$ cat src/rtl/bus_burst_reader_pkg.sv
// Shared types and helpers for the burst read master: FSM state encoding,
// default word width and the index/beat-count arithmetic.
package bus_burst_reader_pkg;

  localparam int DEFAULT_DATA_WIDTH = 8;

  typedef enum logic [1:0] {
    ST_IDLE  = 2'd0,
    ST_DRIVE = 2'd1,
    ST_DONE  = 2'd2
  } state_e;

  // Next register index, wrapping from modulus-1 back to 0.
  function automatic int wrap_inc(input int idx, input int modulus);
    return (idx + 1 >= modulus) ? 0 : idx + 1;
  endfunction

  // Requested beats above the register count collapse to one full pass.
  function automatic int clamp_beats(input int req, input int max_beats);
    return (req > max_beats) ? max_beats : req;
  endfunction

endpackage

$ cat src/rtl/bus_burst_reader_if.sv
// Bus side of the burst reader: registered word, its source index and the
// valid/ready beat handshake.
interface bus_burst_reader_if
  import bus_burst_reader_pkg::*;
#(
  parameter int DATA_WIDTH = DEFAULT_DATA_WIDTH,
  parameter int SEL_WIDTH  = 3
);

  logic [DATA_WIDTH-1:0] bus_out;
  logic                  bus_valid;
  logic [SEL_WIDTH-1:0]  bus_sel;
  logic                  bus_ready;

  modport master (
    output bus_out,
    output bus_valid,
    output bus_sel,
    input  bus_ready
  );

  modport slave (
    input  bus_out,
    input  bus_valid,
    input  bus_sel,
    output bus_ready
  );

endinterface

$ cat src/rtl/bus_burst_reader_word_mux.sv
// Combinational NUM_REGS:1 word selector over the flattened register bank.
module bus_word_mux #(
  parameter int NUM_REGS   = 8,
  parameter int DATA_WIDTH = 8,
  parameter int SEL_WIDTH  = $clog2(NUM_REGS)
) (
  input  logic [NUM_REGS*DATA_WIDTH-1:0] reg_data,
  input  logic [SEL_WIDTH-1:0]           sel,
  output logic [DATA_WIDTH-1:0]          word
);

  logic [DATA_WIDTH-1:0] words [NUM_REGS];

  for (genvar gi = 0; gi < NUM_REGS; gi++) begin : g_unpack
    assign words[gi] = reg_data[gi*DATA_WIDTH +: DATA_WIDTH];
  end

  assign word = words[sel];

endmodule

$ cat src/rtl/bus_burst_reader.sv
// Burst read master: walks consecutive registers from a base index, presenting
// one snapshot word per accepted beat, and pulses done after the last beat.
module bus_burst_reader
  import bus_burst_reader_pkg::*;
#(
  parameter int NUM_REGS   = 8,
  parameter int DATA_WIDTH = DEFAULT_DATA_WIDTH,
  parameter int SEL_WIDTH  = $clog2(NUM_REGS)
) (
  input  logic                           clk,
  input  logic                           reset,
  input  logic [NUM_REGS*DATA_WIDTH-1:0] reg_data,
  input  logic                           start,
  input  logic [SEL_WIDTH-1:0]           base_sel,
  input  logic [SEL_WIDTH:0]             count,
  input  logic                           abort,
  bus_burst_reader_if.master             bus,
  output logic                           busy,
  output logic                           done
);

  localparam logic [1:0] IDLE  = ST_IDLE;
  localparam logic [1:0] DRIVE = ST_DRIVE;
  localparam logic [1:0] DONE  = ST_DONE;

  logic [1:0]            state;
  logic [SEL_WIDTH-1:0]  sel_reg;
  logic [SEL_WIDTH:0]    remaining_reg;
  logic [DATA_WIDTH-1:0] out_reg;
  logic                  valid_reg;
  logic                  busy_reg;
  logic                  done_reg;

  logic [SEL_WIDTH-1:0]  next_idx;
  logic [SEL_WIDTH-1:0]  mux_sel;
  logic [DATA_WIDTH-1:0] mux_word;
  logic [SEL_WIDTH:0]    beats_req;
  logic                  accept;

  assign next_idx  = SEL_WIDTH'(wrap_inc(32'(sel_reg), NUM_REGS));
  assign beats_req = (SEL_WIDTH+1)'(clamp_beats(32'(count), NUM_REGS));
  assign accept    = valid_reg && bus.bus_ready;

  // In IDLE the mux looks at the requested base; while driving it looks one
  // index ahead so the next word is ready to load on acceptance.
  assign mux_sel = (state == IDLE) ? base_sel : next_idx;

  bus_word_mux #(
    .NUM_REGS  (NUM_REGS),
    .DATA_WIDTH(DATA_WIDTH),
    .SEL_WIDTH (SEL_WIDTH)
  ) u_word_mux (
    .reg_data(reg_data),
    .sel     (mux_sel),
    .word    (mux_word)
  );

  always_ff @(posedge clk or posedge reset) begin
    if (reset) begin
      state         <= IDLE;
      sel_reg       <= '0;
      remaining_reg <= '0;
      out_reg       <= '0;
      valid_reg     <= 1'b0;
      busy_reg      <= 1'b0;
      done_reg      <= 1'b0;
    end else begin
      case (state)
        IDLE: begin
          done_reg <= 1'b0;
          if (start) begin
            if (beats_req != '0) begin
              sel_reg       <= base_sel;
              remaining_reg <= beats_req;
              out_reg       <= mux_word;
              valid_reg     <= 1'b1;
              busy_reg      <= 1'b1;
              state         <= DRIVE;
            end else begin
              done_reg <= 1'b1;
              state    <= DONE;
            end
          end
        end

        DRIVE: begin
          // Abort wins over a simultaneous acceptance and suppresses done.
          if (abort) begin
            valid_reg <= 1'b0;
            busy_reg  <= 1'b0;
            state     <= IDLE;
          end else if (accept) begin
            if (remaining_reg > (SEL_WIDTH+1)'(1)) begin
              sel_reg       <= next_idx;
              remaining_reg <= remaining_reg - (SEL_WIDTH+1)'(1);
              out_reg       <= mux_word;
            end else begin
              remaining_reg <= '0;
              valid_reg     <= 1'b0;
              busy_reg      <= 1'b0;
              done_reg      <= 1'b1;
              state         <= DONE;
            end
          end
        end

        DONE: begin
          done_reg <= 1'b0;
          state    <= IDLE;
        end

        default: begin
          valid_reg <= 1'b0;
          busy_reg  <= 1'b0;
          done_reg  <= 1'b0;
          state     <= IDLE;
        end
      endcase
    end
  end

  assign bus.bus_out   = out_reg;
  assign bus.bus_valid = valid_reg;
  assign bus.bus_sel   = sel_reg;
  assign busy          = busy_reg;
  assign done          = done_reg;

endmodule

$ cat src/flat_wrapper.sv
// flat-port wrapper written by rule: the top's interface ports become plain ports
module bus_burst_reader_flat import bus_burst_reader_pkg::*;
#(
  parameter int NUM_REGS   = 8,
  parameter int DATA_WIDTH = DEFAULT_DATA_WIDTH,
  parameter int SEL_WIDTH  = $clog2(NUM_REGS)
)
  (clk, reset, reg_data, start, base_sel, count, abort, busy, done, bus_bus_out, bus_bus_valid, bus_bus_sel, bus_bus_ready);
  bus_burst_reader_if #(.DATA_WIDTH(DATA_WIDTH), .SEL_WIDTH(SEL_WIDTH)) bus_i ();
  input  logic clk;
  input  logic reset;
  input  logic [NUM_REGS*DATA_WIDTH-1:0] reg_data;
  input  logic start;
  input  logic [SEL_WIDTH-1:0] base_sel;
  input  logic [SEL_WIDTH:0] count;
  input  logic abort;
  output logic busy;
  output logic done;
  output wire logic [$bits(bus_i.bus_out)-1:0] bus_bus_out;
  output wire logic [$bits(bus_i.bus_valid)-1:0] bus_bus_valid;
  output wire logic [$bits(bus_i.bus_sel)-1:0] bus_bus_sel;
  input wire logic [$bits(bus_i.bus_ready)-1:0] bus_bus_ready;
  assign bus_bus_out = bus_i.bus_out;
  assign bus_bus_valid = bus_i.bus_valid;
  assign bus_bus_sel = bus_i.bus_sel;
  assign bus_i.bus_ready = bus_bus_ready;
  bus_burst_reader #(.NUM_REGS(NUM_REGS), .DATA_WIDTH(DATA_WIDTH), .SEL_WIDTH(SEL_WIDTH)) u_core (.clk(clk), .reset(reset), .reg_data(reg_data), .start(start), .base_sel(base_sel), .count(count), .abort(abort), .bus(bus_i), .busy(busy), .done(done));
endmodule
$ cat config.mk
export PLATFORM = asap7
export DESIGN_NAME = bus_burst_reader_flat
export DESIGN_NICKNAME = d
export VERILOG_FILES = /design/src/rtl/bus_burst_reader_pkg.sv /design/src/rtl/bus_burst_reader_if.sv /design/src/rtl/bus_burst_reader_word_mux.sv /design/src/rtl/bus_burst_reader.sv /design/src/flat_wrapper.sv
export SDC_FILE = /design/constraint.sdc
export NUM_CORES = 1
export LEC_CHECK = 0
export ABC_AREA = 1
export BUFFER_PORTS_ARGS = -buffer_cell BUFx2_ASAP7_75t_R
export CAP_MARGIN = 20
export CELL_PAD_IN_SITES_DETAIL_PLACEMENT = 1
export CELL_PAD_IN_SITES_GLOBAL_PLACEMENT = 2
export CORE_ASPECT_RATIO = 0.8
export CORE_MARGIN = 2.5
export CORE_UTILIZATION = 36
export CORNER = TC
export DETAILED_ROUTE_END_ITERATION = 7
export GPL_TIMING_DRIVEN = 0
export PLACE_DENSITY_LB_ADDON = 0.05
export SETUP_SLACK_MARGIN = 5.0
export SYNTH_ARGS = -nofsm -noshare
export SYNTH_HDL_FRONTEND = slang
export SYNTH_HIERARCHICAL = 1
export SYNTH_MINIMUM_KEEP_SIZE = 0
export SYNTH_SLANG_ARGS = --single-unit
$ cat constraint.sdc
# times in ps, capacitances in fF
create_clock -name clk -period 744 [get_ports clk]
set_clock_uncertainty 20 [all_clocks]
set_input_delay 74.4 -clock clk [delete_from_list [all_inputs] [get_ports clk]]
set_output_delay 74.4 -clock clk [all_outputs]
set_load 2 [all_outputs]
$ cat asap7_excerpts/config.mk
# From asap7/config.mk (excerpt)
# A value set with ?= is a default, which the design's own settings replace.
export DONT_USE_CELLS          = *x1p*_ASAP7* *xp*_ASAP7*
export DONT_USE_CELLS          += SDF* ICG*
export IO_PLACER_H             ?= M4
export IO_PLACER_V             ?= M5
export PLACE_DENSITY ?= 0.60
export MIN_ROUTING_LAYER       ?= M2
export MIN_CLK_ROUTING_LAYER   ?= M4
export MAX_ROUTING_LAYER       ?= M7
$ cat asap7_excerpts/tech.lef
# From asap7/lef/asap7_tech_1x_201209.lef (excerpt)
LAYER M1
  TYPE ROUTING ;
  DIRECTION VERTICAL ;
  PITCH 0.036 ;
  WIDTH 0.018 ;
END M1
LAYER M2
  TYPE ROUTING ;
  DIRECTION HORIZONTAL ;
  WIDTH 0.018 ;
  PITCH 0.045 0.036 ;
END M2
LAYER M3
  TYPE ROUTING ;
  DIRECTION VERTICAL ;
  PITCH 0.036 ;
  WIDTH 0.018 ;
END M3
LAYER M4
  TYPE ROUTING ;
  DIRECTION HORIZONTAL ;
  PITCH 0.048 ;
  WIDTH 0.024 ;
END M4
LAYER M5
  TYPE ROUTING ;
  DIRECTION VERTICAL ;
  PITCH 0.048 ;
  WIDTH 0.024 ;
END M5
LAYER M6
  TYPE ROUTING ;
  DIRECTION HORIZONTAL ;
  PITCH 0.064 ;
  WIDTH 0.032 ;
END M6
LAYER M7
  TYPE ROUTING ;
  DIRECTION VERTICAL ;
  PITCH 0.064 ;
  WIDTH 0.032 ;
  TYPE ROUTING ;
  DIRECTION VERTICAL ;
END M7
# From asap7/lef/asap7sc7p5t_28_R_1x_220121a.lef (excerpt)
SITE asap7sc7p5t
  CLASS CORE ;
  SIZE 0.054 BY 0.270 ;
END asap7sc7p5t
$ cat asap7_excerpts/setRC.tcl
# From asap7/setRC.tcl (excerpt)
# kohm/um and fF/um, for estimates until the routed wires are extracted.
set_layer_rc -layer M2 -resistance 4.62311E-02 -capacitance 1.84542E-01
set_layer_rc -layer M3 -resistance 3.63251E-02 -capacitance 1.53955E-01
set_layer_rc -layer M4 -resistance 2.03083E-02 -capacitance 1.89434E-01
set_layer_rc -layer M5 -resistance 1.93005E-02 -capacitance 1.71593E-01
set_layer_rc -layer M6 -resistance 1.18619E-02 -capacitance 1.76146E-01
set_layer_rc -layer M7 -resistance 1.25311E-02 -capacitance 1.47030E-01
set_wire_rc -signal -resistance 3.23151E-02 -capacitance 1.73323E-01
set_wire_rc -clock -resistance 5.13971E-02 -capacitance 1.44549E-01
$ cat asap7_excerpts/cells.lib
/* Excerpt of the cell library that the flow read, with its values unchanged. Cells: for some kinds
   of gate, the type with the most total area after synthesis of the first run. Some cells of the
   worst setup path after synthesis of the first run are included. Delay tables are given for some
   arcs of that path. Where several tables fit an arc's edges, the slowest sets its delay; tables
   that set no delay on this path are left out. Units and nominal conditions, the same in each file,
   are given once. Other cells, attributes and tables are omitted. */
/* asap7/lib/NLDM/asap7sc7p5t_OA_RVT_TT_nldm_211120.lib.gz */
library (asap7sc7p5t_OA_RVT_TT_nldm_211120) {
  delay_model : table_lookup;
  capacitive_load_unit (1,ff);
  leakage_power_unit : "1pW";
  time_unit : "1ps";
  voltage_unit : "1V";
  nom_temperature : 25;
  nom_voltage : 0.7;
  operating_conditions (PVT_0P7V_25C) {
    process : 1;
    temperature : 25;
    voltage : 0.7;
  }
  lu_table_template (delay_template_7x7_x1) {
    variable_1 : input_net_transition;
    variable_2 : total_output_net_capacitance;
  }
  cell (OAI21x1_ASAP7_75t_R) {
    area : 0.11664;
    leakage_power () {
      value : 140.085;
    }
    pin (Y) {
      direction : output;
      function : "(!A1 * !A2) + (!B)";
      max_capacitance : 46.08;
      timing () {
        related_pin : "B";
        timing_sense : negative_unate;
        timing_type : combinational;
        when : "(!A1 * A2)";
        cell_fall (delay_template_7x7_x1) {
          index_1 ("5, 10, 20, 40, 80, 160, 320");
          index_2 ("0.72, 1.44, 2.88, 5.76, 11.52, 23.04, 46.08");
          values ( \
            "8.22744, 10.3949, 14.5718, 22.8155, 39.2879, 71.8663, 137.19", \
            "9.81541, 11.8825, 16.1018, 24.424, 40.7615, 73.4679, 138.733", \
            "12.418, 15.0063, 19.373, 27.5656, 44.0847, 76.5652, 142.019", \
            "15.9785, 19.4435, 25.0625, 34.3845, 50.7779, 83.1818, 148.368", \
            "20.6534, 25.3402, 32.9824, 45.1841, 64.108, 96.8758, 162.109", \
            "26.772, 32.9743, 43.1117, 59.5788, 85.2036, 123.983, 189.428", \
            "34.6669, 42.8067, 56.4126, 78.2367, 112.787, 164.733, 242.815" \
          );
        }
      }
    }
    pin (A1) {
      direction : input;
      capacitance : 1.1124;
    }
    pin (A2) {
      direction : input;
      capacitance : 0.952497;
    }
    pin (B) {
      direction : input;
      capacitance : 1.25069;
    }
  }
}
/* asap7/lib/NLDM/asap7sc7p5t_SEQ_RVT_TT_nldm_220123.lib */
library (asap7sc7p5t_SEQ_RVT_TT_nldm_220123) {
  cell (DFFASRHQNx1_ASAP7_75t_R) {
    area : 0.37908;
    leakage_power () {
      value : 288.555;
    }
    pin (QN) {
      direction : output;
      function : "IQN";
      max_capacitance : 46.08;
    }
    pin (CLK) {
      direction : input;
      capacitance : 0.462899;
    }
    pin (D) {
      direction : input;
      capacitance : 0.561679;
    }
    pin (RESETN) {
      direction : input;
      capacitance : 0.73979;
    }
    pin (SETN) {
      direction : input;
      capacitance : 1.07945;
    }
    ff (IQN,IQNN) {
      clear : "!SETN";
      clocked_on : "CLK";
      next_state : "!D";
      preset : "!RESETN";
    }
  }
}
/* asap7/lib/NLDM/asap7sc7p5t_SIMPLE_RVT_TT_nldm_211120.lib.gz */
library (asap7sc7p5t_SIMPLE_RVT_TT_nldm_211120) {
  lu_table_template (delay_template_7x7_x1) {
    variable_1 : input_net_transition;
    variable_2 : total_output_net_capacitance;
  }
  cell (NOR2x1_ASAP7_75t_R) {
    area : 0.08748;
    leakage_power () {
      value : 82.0628;
    }
    pin (Y) {
      direction : output;
      function : "(!A * !B)";
      max_capacitance : 46.08;
      timing () {
        related_pin : "B";
        timing_sense : negative_unate;
        timing_type : combinational;
        cell_rise (delay_template_7x7_x1) {
          index_1 ("5, 10, 20, 40, 80, 160, 320");
          index_2 ("0.72, 1.44, 2.88, 5.76, 11.52, 23.04, 46.08");
          values ( \
            "8.21993, 11.1629, 16.8677, 28.0452, 50.4656, 95.2178, 184.709", \
            "9.71345, 12.7294, 18.3724, 29.6078, 52.0548, 96.8005, 186.4", \
            "12.2779, 15.8252, 21.623, 32.8967, 55.2697, 99.886, 189.438", \
            "15.6756, 20.4139, 27.8606, 39.4473, 61.8779, 106.531, 195.971", \
            "19.9003, 26.358, 36.3008, 51.8688, 75.5422, 120.47, 208.914", \
            "25.2662, 33.8815, 47.4124, 68.0857, 99.8104, 147.629, 237.408", \
            "31.9081, 43.0836, 61.2083, 89.1961, 132.093, 195.567, 292.277" \
          );
        }
      }
    }
    pin (A) {
      direction : input;
      capacitance : 1.00136;
    }
    pin (B) {
      direction : input;
      capacitance : 1.01718;
    }
  }
}
* After elaboration in Yosys (flattened, before gate mapping) *
Cells that the tools add are included.

storage, ports and cells
  register bits after elaboration = 19
  input bits = 76
  word-level logic and storage cells = 75
  output and inout bits = 14

operators by class
  equal/unequal tests = 10
  reductions and logical operators = 9
  order comparisons = 4
  bitwise logic cells = 2
  mux-type cells = 42
  add/sub/neg operators = 2

operators with widths
  kind                   number
  $mux W8                7
  $bmux W8 S3            1
  $mux W4                6
  $mux W3                7
  $pmux W8 S2            1
  $mux W1                10
  $mux W2                5
  $reduce_and A5 Y1      2
  $ge A4 B4 Y1 const B   2
  $ne A2 B2 Y1 const B   4
  $pmux W4 S2            1
  $pmux W3 S2            1
  $reduce_and A3 Y1      2
  $reduce_and A6 Y1      1
  $add A3 B1 Y4 const B  1
  $gt A4 B1 Y1 const B   1
  $gt A4 B4 Y1 const B   1
  $ne A2 B1 Y1 const B   2
  $not A3 Y4             1
  $pmux W2 S2            1
  $reduce_bool A4 Y1     1
  $sub A4 B1 Y4 const B  1
  $ne A3 B2 Y1 const B   1
  $ne A3 B3 Y1 const B   1
  8 further kinds        8

* Longest topological paths before layout *
Gate-level depths: netlist of the first run.

  depth in word-level cells = 12
  depth in mapped cells = 13
  mapped depth without buffers = 10

* Cells and area by module *
Netlist of the first run, hierarchy kept.

modules (own cells, without submodules)
  module            cells each  seq. area each (µm²)  times used  area each (µm²)
  bus_burst_reader  157         7.203                 1           21.549
  bus_word_mux      134         0.000                 1           16.009

* Least setup slack after synthesis of the first run *
Ideal clock, no wire load.

  path type = register to register
  start point = register u_core.state[1]
  end point = register u_core.out_reg[0], in the netlist u_core/bus.bus_out[0]
  slack = 406.5 ps
  arrival = 297.1 ps
  required time = 703.7 ps
  stages on the path, launching flop included = 14
  clock period less this slack = 337.5 ps
  setup time = 20.3 ps
  path buffers = 3
  cell sequence = DFFASRHQNx1 -> BUFx12f -> AND2x2 -> NOR2x1 -> AO21x1 -> BUFx12f -> INVx11 -> BUFx12f -> OAI21x1 -> NOR2x1 -> NOR2x2 -> NOR2x2 -> NOR3x2 -> NOR2x2

between the ends
  cells in the longest elaborated chain, start to end = 10
  elaborated cells on any way between the ends = 20
  those cells by class = 6 x eq/ne; 10 x mux; 1 x bitwise; 3 x reduce/logical

RTL lines
  item                                          RTL line                         RTL
  from (decl)                                   bus_burst_reader.sv:26           logic [1:0] state;
  from (signal assigned)                        bus_burst_reader.sv:60           state <= IDLE;
  from (signal assigned)                        bus_burst_reader.sv:78           state <= DRIVE;
  from (signal assigned)                        bus_burst_reader.sv:81           state <= DONE;
  $logic_not A2 Y1 *                            bus_burst_reader.sv:46           assign mux_sel = (state == IDLE) ? base_sel : next_idx;
  $mux W3 *                                     bus_burst_reader.sv:46
  net u_core.mux_sel[1]                         bus_burst_reader.sv:35           logic [SEL_WIDTH-1:0] mux_sel;
  $not A3 Y4 (implied by the code) *            bus_burst_reader_word_mux.sv:18  assign word = words[sel];
  $bmux W8 S3 *                                 bus_burst_reader_word_mux.sv:18
  $mux W8 (implied by the code) * (2 in a row)  bus_burst_reader_word_mux.sv:18
  net u_core.mux_word[0]                        bus_burst_reader.sv:36           logic [DATA_WIDTH-1:0] mux_word;
  $mux W8                                       bus_burst_reader.sv:93           if (remaining_reg > (SEL_WIDTH+1)'(1)) begin
  $mux W8                                       bus_burst_reader.sv:92           end else if (accept) begin
  $mux W8                                       bus_burst_reader.sv:88           if (abort) begin
  $pmux W8 S2 *                                 bus_burst_reader.sv:68           case (state)
  to (signal assigned)                          bus_burst_reader.sv:75           out_reg <= mux_word;
  to (signal assigned)                          bus_burst_reader.sv:96           out_reg <= mux_word;
  to (decl)                                     bus_burst_reader.sv:29           logic [DATA_WIDTH-1:0] out_reg;

The timed path passes the listed nets; every way through them passes the cells marked *. The select of a mux whose other input is x is not followed.
A chain may end at the register's enable or synchronous reset.

* Worst setup path in the final report of the first run *
Ends and elaborated chain as after synthesis.

* The excerpt's cells in the synthesized netlist of the first run *
instances and area
  cell              number  area of all instances (µm²)
  DFFASRHQNx1       19      7.203
  OAI21x1           58      6.765
  NOR2x1            71      6.211
  other types (27)  143     17.379
  all cells         291     37.558

* Worst setup path after synthesis of the first run, arc by arc *
Ideal clock, no wire load.

start of the path
  path type = register to register
  clock arrival at the launching flip-flop = 0.0 ps

arcs
  cell         timing arc  edge in and out  input transition (ps)  fanout  load capacitance (fF)  cell delay (ps)  arrival at the output (ps)
  DFFASRHQNx1  CLK to QN   rise to rise     0.0                    1       2.34                   60.1             60.1
  BUFx12f      A to Y      rise to rise     34.5                   8       10.38                  25.8             85.9
  AND2x2       A to Y      rise to rise     13.8                   5       4.36                   28.6             114.5
  NOR2x1       A to Y      rise to fall     24.2                   1       0.57                   14.0             128.5
  AO21x1       B to Y      fall to fall     13.1                   1       2.34                   29.2             157.7
  BUFx12f      A to Y      fall to fall     20.3                   8       15.03                  25.3             182.9
  INVx11       A to Y      fall to rise     14.6                   7       9.83                   11.1             194.1
  BUFx12f      A to Y      rise to rise     12.8                   10      12.49                  20.8             214.9
  OAI21x1      B to Y      rise to fall     14.8                   1       1.01                   12.0             226.9
  NOR2x1       B to Y      fall to rise     13.4                   1       1.86                   15.5             242.3
  NOR2x2       A to Y      rise to fall     21.4                   1       2.04                   15.1             257.5
  NOR2x2       B to Y      fall to rise     15.1                   1       2.50                   13.6             271.1
  NOR3x2       B to Y      rise to fall     17.1                   1       2.04                   15.7             286.8
  NOR2x2       B to Y      fall to rise     20.5                   1       0.56                   10.3             297.1

end of the path
  arrival = 297.1 ps
  required time = 703.7 ps
  slack = 406.5 ps

==> impl_metrics.env, run 1 <==
export IMPL_worstRegToRegCells=13
export IMPL_drt_first_pass_iters=4
export IMPL_die_h_um=14.14
export IMPL_crit_path_end_kind="flop"
export IMPL_grt_first_pass_wirelength_um=1483
export IMPL_slowest_stage="DFFASRHQNx1"
export IMPL_hold_path_class="input pin to flop"
export IMPL_largest_reg_flops=8
export IMPL_start_util_pct=37.17
export IMPL_clock_sinks=19
export IMPL_cap_violations=0
export IMPL_grt_pass1_vias=2903
export IMPL_cts_made_buffers=3
export IMPL_critPathMaxStageDelay_ps=68
export IMPL_design_die_area_um2=232.1
export IMPL_synthSimpleGateAreaFrac_pct=40.76
export IMPL_cts_tree="built"
export IMPL_clock_fmax_mhz=2749
export IMPL_viasPerCell=5.970
export IMPL_yosys_warnings=34
export IMPL_grt_setup_unrepaired="no"
export IMPL_grtUsageTotal_pct=5.115
export IMPL_worstMarginPinSlew_ps=172.5
export IMPL_wl_per_cell_um=2.081
export IMPL_dpl_hpwl_um=863.7
export IMPL_finalWeightedCongestion=0.5195
export IMPL_max_slew_margin_pct=46.10
export IMPL_diodes=0
export IMPL_placementRows=33
export IMPL_drive_gt1_share_pct=39.30
export IMPL_layout_commonest_cell="BUFx2"
export IMPL_finalCritPeriodShare_pct=48.89
export IMPL_die_w_um=16.42
export IMPL_required_ps=761
export IMPL_first_iter_violations=37
export IMPL_io_pins=90
export IMPL_crit_path_cell_trace="BUFx12f > AND2x2 > NOR2x1 > AO21x1 > BUFx12f > INVx11 > BUFx12f > OAI21x1 > NOR2x1 > NOR2x2 > NOR2x2 > NOR3x2 > NOR2x2"
export IMPL_cts_root_buf="BUFx4"
export IMPL_hold_viol=0
export IMPL_gr_usage_m4_pct=2.677
export IMPL_busiest_layer="M2"
export IMPL_m2_usage_pct=10.60
export IMPL_holdBufCountCts=0
export IMPL_final_cell_mix="BUFx2 (90), NOR2x1 (71), OAI21x1 (58)"
export IMPL_status="finished clean"
export IMPL_grt_remaining_overflow=0
export IMPL_cp_top_family="simple AND/OR/NAND/NOR gates"
export IMPL_synth_compound_area_share_pct=24.73
export IMPL_ys_seq_area_share_pct=19.18
export IMPL_wl_um=974
export IMPL_synth_comb_area_leader="simple AND/OR/NAND/NOR gates"
export IMPL_syn_area_per_cell_um2=0.1291
export IMPL_n_fill_cell=745
export IMPL_cts_max_level=1
export IMPL_route_vias_total=2794
export IMPL_ant_nets=0
export IMPL_min_path_cells=2
export IMPL_cts_max_path_buffers=2
export IMPL_setup_viol=0
export IMPL_worst_ep_arrival_time_ps=381
export IMPL_r2r_start="u_core/state[1]"
export IMPL_clk_pin_slew_ps=23
export IMPL_drc_errors=0
export IMPL_fin_nets=479
export IMPL_crit_type="flop to flop"
export IMPL_ys_ff_latch=19
export IMPL_cts_setup_buffers=0
export IMPL_finalMaxSlewViolations=0
export IMPL_synthesis_area_um2=37.56
export IMPL_syn_inst=291
export IMPL_timing_rr_end="u_core/bus.bus_out[0]"
export IMPL_min_to="u_core/state[0]"
export IMPL_ys_types=30
export IMPL_insertion_delay_ps=53
export IMPL_cp_num_buf_inv=4
export IMPL_core_um2=101.0
export IMPL_start_kind="flop"
export IMPL_rrSetupSlack_ps=380
export IMPL_port_buffers=89
export IMPL_synth_fa_ha_area_share_pct=0
export IMPL_cts_resized=0
export IMPL_grt_start_max_net_pins=20
export IMPL_syn2layout_area_growth_pct=25.85
export IMPL_critPathMaxFanout=10
export IMPL_setup_tns_ps=0
export IMPL_synth_xor_area_share_pct=1.708
export IMPL_grtUsagem3_pct=8.738
export IMPL_min_period_ps=363.7
export IMPL_min_delay_start="abort"
## cells by family (layout without fill, tap and decap cells)
logic type                count (synthesis)  after routing
and+or+nand+nor                         137            137
AOI/OAI and AO/OA                        81             81
buffers and inverters                    49            142
DFF                                      19             19
xor gates and xnor gates                  4              4
other                                     1             19
## metal layers
metal / share of wire, % / routed length (um)
M2: 39 / 375
M3: 39 / 384
M4: 8.7 / 85
M5: 13 / 128
M6: 0 / 0
M7: 0 / 0
## per-stage QoR
stage	instance area, um^2	utilization [%]	cells	hold WS, ps	setup WS (ps)
floorplan	38.35	-	309	36.19	406.5
global placement	46.76	46.28	464	38.19	386.5
detailed placement	46.76	46.28	464	39.28	378.5
CTS	47.27	46.78	468	17.03	380.9
global route	47.27	46.78	468	17.14	366.5
finish	47.27	46.78	468	17.01	380.3
## area by class of cell
| class | count | area (um^2) | share of cell area [%] |
|---|---|---|---|
| tap | 66 | 1.925 | 4.072 |
| multi-input combinational | 222 | 25.24 | 53.39 |
| buffer | 18 | 3.339 | 7.064 |
| clock buffer | 4 | 0.5103 | 1.080 |
| tie | 19 | 0.8311 | 1.758 |
| inverter | 31 | 1.735 | 3.671 |
| sequential | 19 | 7.203 | 15.24 |
| timing repair buffer | 89 | 6.488 | 13.73 |
## Yosys cell counts (all sizes together)
master,n,area (um^2)
NAND3,5,0.9331
INV,31,1.735
NOR3,12,2.187
BUF,18,3.339
OAI21,58,6.765
AND2,1,0.08748
OR3,3,0.2624
NAND2,17,1.604
AO21,5,0.4374
NOR2,98,10.15
AOI21,13,1.516
OA21,3,0.3062
TIEHI,1,0.04374
DFFASRHQN,19,7.203
XNOR2,1,0.1604
AND3,1,0.08748
OA22,1,0.1458
XOR2,3,0.4811
OA211,1,0.1166
## how the worst max path moves through the flow
stage / startpoint / end / slack [ps] / cells past startpoint
finish: u_core/state[1] / u_core/bus.bus_out[0] / 380 / 13
global route: u_core/state[1] / u_core/bus.bus_out[1] / 367 / 13
CTS: u_core/state[1] / u_core/bus.bus_out[0] / 381 / 13
detailed placement: u_core/state[1] / u_core/bus.bus_out[7] / 378 / 13
global placement: u_core/state[1] / u_core/bus.bus_out[7] / 386 / 13
floorplan: u_core/state[1] / u_core/bus.bus_out[0] / 407 / 13
## worst reg2reg max path: stages (launching register included)
cell	delay (ps)
DFFASRHQNx1	68
BUFx12f	27
AND2x2	31
NOR2x1	15
AO21x1	30
BUFx12f	27
INVx11	13
BUFx12f	23
OAI21x1	20
NOR2x1	17
NOR2x2	16
NOR2x2	15
NOR3x2	17
NOR2x2	11
Power of run 1 is not shown: default switching activity piles up to over one toggle a cycle in this logic, so the estimate is an artifact.
==> run 2, diff against run 1 <==
- CORE_UTILIZATION: 36 -> 33
- clock period: 744 -> 360 ps (I/O delays scaled with it)
==> impl_metrics.env, run 2 (synthesis gave the netlist of run 1 again) <==
export IMPL_status="complete, but fails checks"
export IMPL_violations="hold timing"
export IMPL_io_pins=90
export IMPL_wl_per_cell_um=2.065
export IMPL_insertion_delay_ps=53
export IMPL_cts_root_buf="BUFx4"
export IMPL_drive_gt1_share_pct=40.78
export IMPL_start_util_pct=34.44
export IMPL_placementRows=34
export IMPL_setup_viol=0
export IMPL_r2r_start="u_core/state[1]"
export IMPL_max_slew_margin_pct=46.72
export IMPL_die_h_um=14.54
export IMPL_dp_slack_ps=-1.339
export IMPL_worstMarginPinSlew_ps=170.5
export IMPL_die_w_um=16.93
export IMPL_timing_final_ws_setup_ps=17.11
export IMPL_grt_first_pass_wirelength_um=1503
export IMPL_finalMaxSlewViolations=0
export IMPL_rrSetupSlack_ps=17
export IMPL_diodes=0
export IMPL_clock_fmax_mhz=2916
export IMPL_cts_made_buffers=3
export IMPL_grt_pass1_vias=2909
export IMPL_first_iter_violations=14
export IMPL_crit_type="flop to flop"
export IMPL_layout_commonest_cell="BUFx2"
export IMPL_cap_violations=0
export IMPL_required_ps=377
export IMPL_wl_m2_um=377
export IMPL_final_cell_mix="BUFx2 (92), NOR2x1 (71), OAI21x1 (58)"
export IMPL_min_period_ps=342.9
export IMPL_grt_remaining_overflow=0
export IMPL_dpl_hpwl_um=874.5
export IMPL_hold_viol=6
export IMPL_largest_reg_flops=8
export IMPL_final_design_area_no_fill_um2=48.19
export IMPL_grtUsageTotal_pct=4.913
export IMPL_critPathLaunch="u_core/state[1]"
export IMPL_drt_first_pass_iters=4
export IMPL_crit_path_end_kind="flop"
export IMPL_wl_m4_um=110
export IMPL_hold_path_class="input pin to asynchronous set/reset pin"
export IMPL_worstRegToRegCells=13
export IMPL_port_buffers=89
export IMPL_timing_rr_end="u_core/bus.bus_out[0]"
export IMPL_grt_setup_unrepaired="no"
export IMPL_wl_m3_um=385
export IMPL_grt_start_max_net_pins=20
export IMPL_design_die_area_um2=246.2
export IMPL_syn2layout_area_growth_pct=28.30
export IMPL_finalWeightedCongestion=0.5518
export IMPL_cts_max_path_buffers=2
export IMPL_route_vias_total=2823
export IMPL_clock_sinks=19
export IMPL_core_um2=109.1
export IMPL_cts_max_level=1
export IMPL_drc_errors=0
export IMPL_clk_pin_slew_ps=23
export IMPL_ant_nets=0
export IMPL_start_kind="flop"
export IMPL_fin_hold_ws_ps=-1.287
export IMPL_wl_um=991
export IMPL_viasPerCell=5.881
export IMPL_critPathMaxFanout=10
export IMPL_cts_tree="built"
export IMPL_fin_nets=489
export IMPL_worst_ep_arrival_time_ps=360
export IMPL_finalCritPeriodShare_pct=95.25
export IMPL_post_dp_cell_area_um2=46.82
export IMPL_post_route_util_pct=44.18
[run 2: cell types whose count changed in the layout (fill, tap and decap cells not counted), sizes merged]
cell and change:
BUF +10
[run 2: per-layer routing]
layer / global-route usage, % / part of all wire, % / vias to the layer above
M4: 3.173 / 11 / 84
M5: 3.270 / 12 / 2
M7: 0 / 0 / -
M1: - / - / 1148
M2: 10.14 / 38 / 1461
M3: 7.915 / 39 / 128
M6: 0 / 0 / 0
[run 2: layout make-up]
cell class	instances	area (um^2)
Tie cell	19	0.8311
Multi-Input combinational cell	222	25.30
Clock buffer	4	0.5103
Sequential cell	19	7.203
Inverter	31	1.750
Fill cell	763	60.87
Timing Repair Buffer	99	7.334
Tap cell	68	1.983
Buffer	18	3.281
[run 2: how the worst max path moves through the flow]
stage and to:
4_1_cts u_core/bus.bus_out[1], 5_1_grt u_core/bus.bus_out[3], 6_report u_core/bus.bus_out[0], 3_3_place_gp u_core/bus.bus_out[7], 2_1_floorplan u_core/bus.bus_out[0], 3_5_place_dp u_core/bus.bus_out[1]
[run 2: through the flow]
step / TNS [ps] / hold WS [ps] / instances
floorplan: 0 / 12.37 / 309
global placement: 0 / 37.52 / 466
detailed placement: -1.339 / 37.45 / 466
CTS: 0 / 1.373 / 472
global route: 0 / 2.059 / 480
finish: 0 / -1.287 / 480
[run 2: critical path, cell delays in order, from the launching register on]
cell         delay (ps)
DFFASRHQNx1          61
BUFx12               28
AND2x4               23
NOR2x1               12
AO21x1               26
BUFx12               29
INVx11               12
BUFx12f              21
OAI21x1              14
NOR2x1               16
NOR2x2               16
NOR2x2               14
NOR3x2               16
NOR2x2               11
[run 2: what timing repair did]
item	CTS	global route
hold buffers	2	0
resized for setup	2	2
hold endpoints to repair	2	0
setup buffers	0	8
pin swaps	0	2
setup endpoints to repair	6	8
Power of run 2 is left out for the same reason.
==> run 3, diff against run 2 <==
- CORE_UTILIZATION: 33 -> 31
- SYNTH_HIERARCHICAL: 1 -> default
- SYNTH_MINIMUM_KEEP_SIZE: 0 -> default
==> impl_metrics.env, run 3 <==
export IMPL_status="complete, but fails checks"
export IMPL_hold_viol=6
export IMPL_grt_pass1_vias=2959
export IMPL_placementRows=33
export IMPL_grt_first_pass_wirelength_um=1529
export IMPL_ys_ff_latch=19
export IMPL_violations="hold timing"
export IMPL_grt_start_max_net_pins=20
export IMPL_wl_um=1011
export IMPL_critPathMaxStageDelay_ps=77
export IMPL_worstMarginPinSlew_ps=165.3
export IMPL_cts_tree="built"
export IMPL_cts_made_buffers=3
export IMPL_ys_types=23
export IMPL_comb_power_share_pct=80.4
export IMPL_setup_tns_ps=0
export IMPL_largest_reg_flops=8
export IMPL_drc_errors=0
export IMPL_post_route_util_pct=42.44
export IMPL_ys_seq_area_share_pct=22.34
export IMPL_critPathMaxFanout=10
export IMPL_cpMostUsedCell="OAI21x1"
export IMPL_cts_max_level=1
export IMPL_setup_viol=0
export IMPL_internal_power_uw=373.5
export IMPL_drt_first_pass_iters=4
export IMPL_wl_per_cell_um=2.165
export IMPL_syn_area_per_cell_um2=0.1160
export IMPL_yosysTopAreaCell="OAI21x1"
export IMPL_die_w_um=16.40
export IMPL_port_buffers=89
export IMPL_min_period_ps=329.9
export IMPL_final_design_area_no_fill_um2=42.88
export IMPL_first_iter_violations=52
export IMPL_synth_flop_cell="DFFASRHQNx1"
export IMPL_start_kind="flop"
export IMPL_syn_inst=278
export IMPL_clkPwrFrac_pct=5.6
export IMPL_cts_max_path_buffers=2
export IMPL_finalWeightedCongestion=0.5358
export IMPL_diodes=0
export IMPL_synth_async_reset_ratio_pct=100.0
export IMPL_design_die_area_um2=231.6
export IMPL_dpl_hpwl_um=895.3
export IMPL_insertion_delay_ps=53
export IMPL_drive_gt1_share_pct=35.66
export IMPL_leakagePower_nw=29.41
export IMPL_grt_remaining_overflow=0
export IMPL_slowest_stage="DFFASRHQNx1"
export IMPL_clock_fmax_mhz=3031
export IMPL_design_power_total_uw=845.8
export IMPL_grtUsageTotal_pct=5.315
export IMPL_final_cell_mix="BUFx2 (106), OAI21x1 (75), AOI21x1 (39)"
export IMPL_yosys_warnings=1
export IMPL_power_switching_uw=472.3
export IMPL_ir_worst_vdd_mv=3.695
export IMPL_clock_sinks=19
export IMPL_powerDensity_nw_per_um2=19730
export IMPL_required_ps=377
export IMPL_worst_ep_arrival_time_ps=347
export IMPL_cap_violations=0
export IMPL_crit_path_cell_trace="AND3x1 > AND2x2 > BUFx2 > AOI21x1 > BUFx4f > OAI21x1 > OAI21x1"
export IMPL_crit_type="flop to flop"
export IMPL_core_um2=101.0
export IMPL_die_h_um=14.12
export IMPL_synth_common_cells="OAI21x1 (75), AOI21x1 (39), NAND2x1 (35)"
export IMPL_synth_most_common_cell="OAI21x1"
export IMPL_syn2layout_area_growth_pct=33.02
export IMPL_cts_root_buf="BUFx4"
export IMPL_crit_path_end_kind="flop"
export IMPL_ant_nets=0
export IMPL_n_fill_cell=735
export IMPL_ys_top_cells_by_area="OAI21x1 (27%), DFFASRHQNx1 (22%), AOI21x1 (14%), NAND2x1 (9.5%), NOR2x1 (5.4%)"
export IMPL_finalMaxSlewViolations=0
export IMPL_fin_nets=478
export IMPL_layout_commonest_cell="BUFx2"
export IMPL_fin_hold_ws_ps=-0.7752
export IMPL_switching_share_pct=55.84
export IMPL_route_vias_total=2812
export IMPL_max_slew_margin_pct=48.35
export IMPL_synthesis_area_um2=32.24
export IMPL_post_dp_cell_area_um2=41.44
export IMPL_grt_setup_unrepaired="no"
export IMPL_cts_resized=0
export IMPL_viasPerCell=6.021
export IMPL_io_pins=90
export IMPL_seq_power_share_pct=13.9
export IMPL_hold_path_class="input pin to asynchronous set/reset pin"
export IMPL_start_util_pct=31.90
export IMPL_netlist_area_leader_share_pct=27.14
export IMPL_clk_pin_slew_ps=24
export IMPL_finalCritPeriodShare_pct=91.63
==> run 3: cell count changes in the layout (fill, tap and decap cells not counted), moves of 5 or more <==
| cell | change |
|---|---|
| NOR2x2 | -24 |
| BUFx6f | -6 |
| AO21x1 | +5 |
| NOR3x1 | -10 |
| AOI21x1 | +26 |
| BUFx12f | -6 |
| INVx1 | +6 |
| NAND2x1 | +20 |
| OAI21x1 | +17 |
| NOR2x1 | -51 |
| BUFx2 | +14 |
==> run 3: what timing repair did <==
action                     CTS  global route
hold endpoints to repair     6             0
hold buffers                 8             0
setup buffers                2             2
setup endpoints to repair    2             8
==> run 3: cells by family (layout without fill, tap and decap cells) <==
kind of cell | after synthesis | in the layout | synth area share [%]
DFF | 19 | 19 | 22.34
xor gates and xnor gates | 4 | 4 | 1.990
AOI/OAI and AO/OA | 129 | 129 | 45.68
and+or+nand+nor | 71 | 71 | 20.22
other | 1 | 19 | 0.1357
buffers and inverters | 54 | 159 | 9.634
==> run 3: worst max-delay path: cells and delay by family (launching register included) <==
kind / cells / cell delay (ps)
and+or+nand+nor: 2 / 56
buffers and inverters: 2 / 77
DFF: 1 / 77
AOI/OAI and AO/OA: 3 / 79
==> run 3: power by group through the flow <==
stage / Combinational, mW / Clock (mW) / Sequential, mW
detailed placement: 0.675 / 0 / 0.127
global route: 0.726 / 0.0502 / 0.120
global placement: 0.670 / 0 / 0.127
finish: 0.680 / 0.0477 / 0.118
floorplan: 0.562 / 0 / 0.125
CTS: 0.687 / 0.0485 / 0.121
==> run 3: per-layer routing <==
metal | track usage [%] | part of all wire, % | vias to the layer above | routed length [um]
M7 | 0 | 0 | - | 0
M6 | 0 | 0 | 0 | 0
M5 | 2.864 | 10 | 0 | 105
M4 | 3.483 | 11 | 79 | 116
M3 | 8.646 | 39 | 124 | 393
M2 | 11.44 | 39 | 1466 | 395
M1 | - | - | 1143 | -
==> run 3: path summary, 6_finish.rpt <==
kind | startpoint | endpoint | slack [ps] | cells past startpoint
worst max register to register | u_core.remaining_reg[1] | u_core.bus.bus_out[4] | 30 | 7
worst min-delay path | reset | u_core.remaining_reg[2] | -0.8 | 2
max in group asynchronous | reset | u_core.bus.bus_sel[0] | 290 | 2
min in group clk | reg_data[58] | u_core.bus.bus_out[2] | -0.2 | 5
worst min register to register | u_core.remaining_reg[3] | u_core.remaining_reg[3] | 36 | 1
worst max-delay path | u_core.remaining_reg[1] | u_core.bus.bus_out[4] | 30 | 7
==> run 3: layout make-up <==
class | count | area, um^2 | share of cell area, %
tie cells | 19 | 0.8311 | 1.938
inverters | 36 | 1.633 | 3.808
clock buffers | 4 | 0.5103 | 1.190
repair buffers | 101 | 7.421 | 17.31
well taps | 66 | 1.925 | 4.488
plain buffers | 18 | 1.473 | 3.434
flip-flops and latches | 19 | 7.203 | 16.80
multi-input cells | 204 | 21.88 | 51.04
==> run 3: metrics by stage <==
stage / setup slack (ps) / hold WS (ps) / cells
finish: 30.12 / -0.7752 / 467
global route: 14.92 / 0.9353 / 467
CTS: 9.724 / 0.07191 / 465
detailed placement: 4.426 / 36.48 / 451
global placement: 6.236 / 36.48 / 451
floorplan: 40.23 / 25.66 / 296
Note: power is estimated with default switching activity, not from simulation.
